==> src/rtl/ghost_mover.sv <==
// ghost_mover
//   Turns the one-hot steering request into pixel motion on a tile grid. Owns
//   the ghost x/y position and the last committed direction, both of which
//   are fed back to the steering logic. A new direction is accepted only when
//   the ghost sits exactly on a tile. Handles screen wrap-around, a
//   post-respawn hold period and a global enable.
//
//   Optional feature macro: GHOST_FRIGHTENED_EN
//     Adds the `frightened` input. While it is high, the ghost moves at half
//     speed. A rising edge while MOVING reverses the direction of travel.
//
// Ports
//   clk              system clock
//   rst              synchronous reset, active-high
//   enable           1 = motion allowed, 0 = freeze state and tick counter
//   respawn          single-cycle pulse, return home and hold
//   frightened       (GHOST_FRIGHTENED_EN only) half speed, reverse on rise
//   move_direction   one-hot request: RIGHT=0001 UP=0010 DOWN=0100 LEFT=1000
//   valid_moves      open directions at the current position, same encoding
//   ghost_curr_pos_x current x pixel
//   ghost_curr_pos_y current y pixel
//   prev_direction   direction of the last committed step, 0000 = none
//   tile_aligned     x and y are both multiples of TILE
//   moving           FSM is in MOVING
module ghost_mover #(
  parameter logic [10:0] START_X    = 11'd320,
  parameter logic [9:0]  START_Y    = 10'd240,
  parameter int          TILE       = 16,
  parameter int          SCREEN_W   = 640,
  parameter int          SCREEN_H   = 480,
  parameter int          STEP_DIV   = 250000,
  parameter int          HOLD_TICKS = 64
) (
  input  logic        clk,
  input  logic        rst,
  input  logic        enable,
  input  logic        respawn,
`ifdef GHOST_FRIGHTENED_EN
  input  logic        frightened,
`endif
  input  logic [3:0]  move_direction,
  input  logic [3:0]  valid_moves,
  output logic [10:0] ghost_curr_pos_x,
  output logic [9:0]  ghost_curr_pos_y,
  output logic [3:0]  prev_direction,
  output logic        tile_aligned,
  output logic        moving
);

  localparam int TCW = (STEP_DIV > 1) ? $clog2(STEP_DIV) : 1;
  localparam int HCW = (HOLD_TICKS > 1) ? $clog2(HOLD_TICKS) : 1;

  localparam logic [TCW-1:0] TICK_LAST = TCW'(STEP_DIV - 1);
  localparam logic [HCW-1:0] HOLD_LAST = HCW'(HOLD_TICKS - 1);
  localparam logic [10:0]    X_MAX     = 11'(SCREEN_W - 1);
  localparam logic [9:0]     Y_MAX     = 10'(SCREEN_H - 1);
  localparam logic [10:0]    X_MASK    = 11'(TILE - 1);
  localparam logic [9:0]     Y_MASK    = 10'(TILE - 1);

  localparam logic [3:0] DIR_RIGHT = 4'b0001;
  localparam logic [3:0] DIR_UP    = 4'b0010;
  localparam logic [3:0] DIR_DOWN  = 4'b0100;
  localparam logic [3:0] DIR_LEFT  = 4'b1000;

  typedef enum logic [1:0] {
    ALIGNED = 2'd0,
    MOVING  = 2'd1,
    RESPAWN = 2'd2
  } state_t;

  state_t         state_q, state_d;
  logic [10:0]    x_q, x_d;
  logic [9:0]     y_q, y_d;
  logic [3:0]     prev_q, prev_d;
  logic [3:0]     cur_q, cur_d;
  logic [HCW-1:0] hold_q, hold_d;
  logic [TCW-1:0] tick_cnt;
  logic           tick;
  logic           step_tick;
  logic           legal;
  logic           reverse;

  // One pixel in direction d, wrapping at the screen edges.
  function automatic logic [10:0] step_x(input logic [10:0] x, input logic [3:0] d);
    if (d == DIR_RIGHT) return (x == X_MAX) ? 11'd0 : x + 11'd1;
    if (d == DIR_LEFT)  return (x == 11'd0) ? X_MAX : x - 11'd1;
    return x;
  endfunction

  function automatic logic [9:0] step_y(input logic [9:0] y, input logic [3:0] d);
    if (d == DIR_DOWN) return (y == Y_MAX) ? 10'd0 : y + 10'd1;
    if (d == DIR_UP)   return (y == 10'd0) ? Y_MAX : y - 10'd1;
    return y;
  endfunction

  function automatic logic on_tile(input logic [10:0] x, input logic [9:0] y);
    return ((x & X_MASK) == 11'd0) && ((y & Y_MASK) == 10'd0);
  endfunction

  // ---------------------------------------------------------------------------
  // Step timebase: one tick per STEP_DIV enabled cycles.
  // ---------------------------------------------------------------------------
  assign tick = enable && (tick_cnt == TICK_LAST);

  // NOTE: sequential state uses non-blocking assignments so every register
  // samples the pre-edge values regardless of process ordering.
  always_ff @(posedge clk) begin
    if (rst) begin
      tick_cnt <= '0;
    end else if (enable) begin
      tick_cnt <= (tick_cnt == TICK_LAST) ? '0 : tick_cnt + TCW'(1);
    end
  end

`ifdef GHOST_FRIGHTENED_EN
  logic fright_q;   // frightened delayed, for rising-edge detection
  logic half_phase; // alternates per tick while frightened; step on 1

  always_ff @(posedge clk) begin
    if (rst) begin
      fright_q   <= 1'b0;
      half_phase <= 1'b0;
    end else if (enable) begin
      fright_q <= frightened;
      if (!frightened)
        half_phase <= 1'b0;
      else if (tick)
        half_phase <= ~half_phase;
    end
  end

  assign step_tick = tick && (!frightened || half_phase);
  // The edge is only acted on while enabled so a freeze cannot swallow or
  // duplicate the reversal.
  assign reverse   = enable && frightened && !fright_q && (state_q == MOVING);
`else
  assign step_tick = tick;
  assign reverse   = 1'b0;
`endif

  // A request counts only if it is exactly one-hot and points into an open
  // direction.
  assign legal = (move_direction != 4'b0000)
              && ((move_direction & (move_direction - 4'd1)) == 4'b0000)
              && ((move_direction & valid_moves) != 4'b0000);

  function automatic logic [3:0] opposite(input logic [3:0] d);
    case (d)
      DIR_RIGHT: return DIR_LEFT;
      DIR_LEFT:  return DIR_RIGHT;
      DIR_UP:    return DIR_DOWN;
      DIR_DOWN:  return DIR_UP;
      default:   return d;
    endcase
  endfunction

  // ---------------------------------------------------------------------------
  // Next-state logic. Priority: respawn > reversal > step tick.
  // ---------------------------------------------------------------------------
  // NOTE: every signal driven here gets a hold-value default first, so no
  // path can leave one unassigned and infer a latch.
  always_comb begin
    state_d = state_q;
    x_d     = x_q;
    y_d     = y_q;
    prev_d  = prev_q;
    cur_d   = cur_q;
    hold_d  = hold_q;

    if (respawn) begin
      x_d     = START_X;
      y_d     = START_Y;
      prev_d  = 4'b0000;
      hold_d  = '0;
      state_d = RESPAWN;
    end else if (reverse) begin
      cur_d  = opposite(cur_q);
      prev_d = opposite(prev_q);
    end else if (step_tick) begin
      case (state_q)
        ALIGNED: begin
          if (legal) begin
            cur_d   = move_direction;
            prev_d  = move_direction;
            x_d     = step_x(x_q, move_direction);
            y_d     = step_y(y_q, move_direction);
            state_d = MOVING;
          end else if ((prev_q & valid_moves) != 4'b0000) begin
            // Keep going the way we came if that corridor is still open.
            cur_d   = prev_q;
            x_d     = step_x(x_q, prev_q);
            y_d     = step_y(y_q, prev_q);
            state_d = MOVING;
          end
        end
        MOVING: begin
          x_d = step_x(x_q, cur_q);
          y_d = step_y(y_q, cur_q);
          if (on_tile(x_d, y_d))
            state_d = ALIGNED;
        end
        RESPAWN: begin
          if (hold_q == HOLD_LAST)
            state_d = ALIGNED;
          else
            hold_d = hold_q + HCW'(1);
        end
        default: state_d = ALIGNED;
      endcase
    end
  end

  always_ff @(posedge clk) begin
    if (rst) begin
      state_q <= ALIGNED;
      x_q     <= START_X;
      y_q     <= START_Y;
      prev_q  <= 4'b0000;
      cur_q   <= 4'b0000;
      hold_q  <= '0;
    end else begin
      state_q <= state_d;
      x_q     <= x_d;
      y_q     <= y_d;
      prev_q  <= prev_d;
      cur_q   <= cur_d;
      hold_q  <= hold_d;
    end
  end

  assign ghost_curr_pos_x = x_q;
  assign ghost_curr_pos_y = y_q;
  assign prev_direction   = prev_q;
  assign tile_aligned     = on_tile(x_q, y_q);
  assign moving           = (state_q == MOVING);

endmodule

==> config.mk <==
export PLATFORM = ihp-sg13g2
export DESIGN_NAME = ghost_mover
export DESIGN_NICKNAME = d
export VERILOG_FILES = /design/src/rtl/ghost_mover.sv
export SDC_FILE = /design/constraint.sdc
export NUM_CORES = 1
export LEC_CHECK = 0
export ABC_AREA = 1
export BUFFER_PORTS_ARGS = -buffer_cell sg13g2_buf_2
export CORE_MARGIN = 18
export CORE_UTILIZATION = 50
export DETAILED_ROUTE_END_ITERATION = 10
export GPL_TIMING_DRIVEN = 0
export PLACE_DENSITY = 0.8
export SYNTH_ARGS = -nofsm -noshare
export SYNTH_HDL_FRONTEND = slang
export SYNTH_SLANG_ARGS = --single-unit
==> constraint.sdc <==
create_clock -name clk -period 3.1 [get_ports clk]
set_clock_uncertainty 0.15 [all_clocks]
set_input_delay 0.465 -clock clk [delete_from_list [all_inputs] [get_ports clk]]
set_output_delay 0.465 -clock clk [all_outputs]
set_load 0.01 [all_outputs]
==> tab_implementation.tex <==
\begin{tabular}{lr}
\hline
Metric & Value \\
\hline
\multicolumn{2}{l}{\textbf{Outcome}} \\
Result of the run & finished clean \\
\multicolumn{2}{l}{\textbf{Clock tree}} \\
H-Tree Depth & 3 \\
Root Buffer Master & buf\_4 \\
Bufs on Longest Clock Path & 2 \\
Clock tree from TritonCTS & built \\
Number of clock sinks seen by CTS & 55 \\
Clock transition at path regs & 0.05 ns \\
Clock insertion delay at the later pin of the skew report & 0.23 ns \\
Count of hold buffers inserted by post-cts repair & 0 \\
Total CTS buffers & 9 \\
Post-CTS setup buffers & 0 \\
Post-CTS Resized & 0 \\
\multicolumn{2}{l}{\textbf{Critical path}} \\
Most common cell type on the critical path & nor2\_1 \\
Nature of the critical path startpoint & primary input \\
Crit path largest cell delay & 0.19 ns \\
Worst path required time & 3.07 ns \\
Endpoint class of the critical path & flop \\
Classification of the worst setup path & in -> reg \\
Maximum fanout along the worst path & 8 \\
Arrival time reported for the critical path endpoint & 2.06 ns \\
Cells along the critical path & buf\_2 -> inv\_1 -> o21ai\_1 -> nor2\_1 -> nor2\_1 -> nand2\_1 -> buf\_4 -> buf\_1 -> inv\_2 -> nand2\_1 -> nand3\_1 -> nand2\_1 -> nor2\_1 -> nand3\_1 -> nand2\_1 -> nor2\_1 -> nor2\_1 \\
Library cell contributing the largest single delay on the critical path & nor2\_1 \\
\multicolumn{2}{l}{\textbf{Floorplanning}} \\
Horizontal die dimension & 155 µm \\
Inserted tap cell count & 0 \\
Standard cell core area & 13900 µm² \\
Placement row count & 31 \\
Starting density of the core & 0.510 \\
IO Pins & 39 \\
Vert. Die Dim & 155 µm \\
DIE AREA & 24100 µm² \\
\multicolumn{2}{l}{\textbf{Synth}} \\
Cells after Synth & 580 \\
Synthesized cell area & 7090 µm² \\
Proportion of netlist area held by the largest area contributor & 0.380 \\
Most instantiated cells after synthesis & nand2\_1 (112), nor2\_1 (83), inv\_1 (76) \\
Synthesis Warnings & 1 \\
Cell types occupying the most area after synthesis & dfrbpq\_1 (38\%), nand2\_1 (11\%), nor2\_1 (8.5\%) \\
Mean area per synthesized cell & 12.2 µm² \\
Top\_reg\_cell synth & dfrbpq\_1 \\
Synth cell types & 31 \\
Flip-flop and latch count after synthesis & 55 \\
Cell taking the most area after synthesis & dfrbpq\_1 \\
Portion of the post-synthesis area used by sequential elements & 0.380 \\
Count leader, synth & nand2\_1 \\
\multicolumn{2}{l}{\textbf{Layout}} \\
Register area & 2690 µm² \\
Area Growth Syn to Fin & 12.8\% \\
Fraction of final layout cells with drive strength greater than 1 & 0.0946 \\
Total Nets Final & 700 \\
Area of combinational cells with multiple inputs & 3830 µm² \\
Ant diodes & 0 \\
Final core utilization & 0.576 \\
Fill cells & 825 \\
\multicolumn{2}{l}{\textbf{Global route}} \\
Total congestion overflow & 0 \\
Maximum number of pins on one net before global-route repair & 9 \\
Global-route wire length before repair & 22.3 mm \\
Number of antenna violations at the first check in global routing & 0 \\
Number of global-route vias before repair & 3775 \\
Global-route usage over all layers & 0.0782 \\
\multicolumn{2}{l}{\textbf{STA}} \\
Slew Viols, Final & 0 \\
Share of the clock period used by the worst path & 0.675 \\
Max-fanout violation count & 0 \\
Min Clock Period, post-route & 2.09 ns \\
Setup Total Neg Slack & 0 ns \\
Headroom to the max-slew limit & 0.821 \\
Timing-limited maximum frequency & 478 MHz \\
Setup repair after global routing missed its margin & false \\
Worst slew pin tran & 0.450 ns \\
Total setup violations reported at the end of the flow & 0 \\
Min Hold Slack & 0.139 ns \\
Number of hold violations in the final report & 0 \\
\multicolumn{2}{l}{\textbf{Routing}} \\
First DRT Iteration DRCs & 239 \\
Total detailed-routing wirelength & 13.3 mm \\
Overall via count from detail\_route & 3950 \\
Detail-routed net length per standard cell & 19.4 µm \\
ANT nets after route & 0 \\
Drt first pass iters & 7 \\
Average vias per placed instance & 5.75 \\
DRC violations left & 0 \\
\multicolumn{2}{l}{\textbf{Power}} \\
Worst-case vdd ir drop & 2620 µV \\
Post-layout total power & 0.00127 W \\
Static leakage power & 388 nW \\
Ratio of total power to cell area & 159 nW/µm² \\
\multicolumn{2}{l}{\textbf{Place}} \\
Placed wire-length estimate & 10.8 mm \\
Port-buffer cells & 37 \\
Final estimated routing congestion in global placement & 0.455 \\
\multicolumn{2}{l}{\textbf{Job}} \\
Max-Cap Viols & 0 \\
\multicolumn{2}{l}{\textbf{Min path}} \\
Type of the worst min-delay path & reg -> reg \\
\hline
\end{tabular}
==> through the flow <==
step,instance area (µm²),setup WS (ns),cells
2_1_floorplan,7480,1.37,634
3_3_place_gp,7820,1.01,671
3_5_place_dp,7860,0.819,677
4_1_cts,8000,1.07,687
5_1_grt,8000,0.866,687
6_report,8000,1.01,687
==> worst paths after layout <==
path                                          from                                to  slack [ns]  depth (start not counted)
setup / recovery                 move_direction[0]  ghost_curr_pos_y[8]$_SDFFE_PP0P_        1.01                         17
hold / removal              hold_q[5]$_SDFFE_PP0P_            hold_q[5]$_SDFFE_PP0P_        0.14                          2
setup reg to reg  ghost_curr_pos_y[0]$_SDFFE_PP0P_  ghost_curr_pos_y[5]$_SDFFE_PP1P_        1.25                         10
hold reg to reg             hold_q[5]$_SDFFE_PP0P_            hold_q[5]$_SDFFE_PP0P_        0.14                          2
==> cell usage in the layout, fill, tap and decap left out, drive strengths merged, types with 12 or more instances in the layout <==
cell type  Yosys  layout
buf           15      67
nand2        114     114
nor2b         17      17
nor2          90      90
o21ai         37      37
xnor2         16      16
dfrbpq        55      55
nor3          31      31
nor4          13      13
a21oi         45      45
nand3         31      31
nand4         12      12
inv           78      79
tiehi          1      55
==> sequential cells by signal, indices dropped and copies added (netlist names) <==
signal and cells:
cur_q 4, ghost_curr_pos_y 10, state_q 2, prev_direction 4, tick_cnt 18, hold_q 6, ghost_curr_pos_x 11
==> logic make-up after synthesis <==
logic type,after synthesis,synth area share
and+or+nand+nor,322,0.380
buffers and inverters,93,0.0793
AOI/OAI and AO/OA,90,0.121
DFF,55,0.380
xor gates and xnor gates,19,0.0389
other,1,0.00102
==> worst max-delay path: cells and delay by family <==
kind / cells / cell delay (ns)
compound gates: 1 / 0.10
buf+inv: 5 / 0.45
simple gates: 11 / 1.05
==> where the power goes <==
| part | internal, W | switching, W |
|---|---|---|
| combinational | 0.0000196 | 0.0000490 |
| sequential | 0.000947 | 0.00000111 |
| clock | 0.000108 | 0.000145 |
==> per-layer routing <==
layer / routed length (µm) / track usage / vias to the layer above
Metal1: - / - / 2103
Metal2: 7190 / 0.213 / 1699
Metal3: 5440 / 0.111 / 148
Metal4: 688 / 0.00192 / 0
Metal5: 0 / 0 / -
==> area by class of cell <==
type                       count  area share
tie                           55      0.0499
sequential                    55       0.337
multi-input combinational    431       0.478
buffer                        15      0.0168
clock inverter                 1    0.000681
clock buffer                   9      0.0163
inverter                      78      0.0535
timing repair buffer          43      0.0474
No activity file was read; power rests on OpenSTA's default activity.
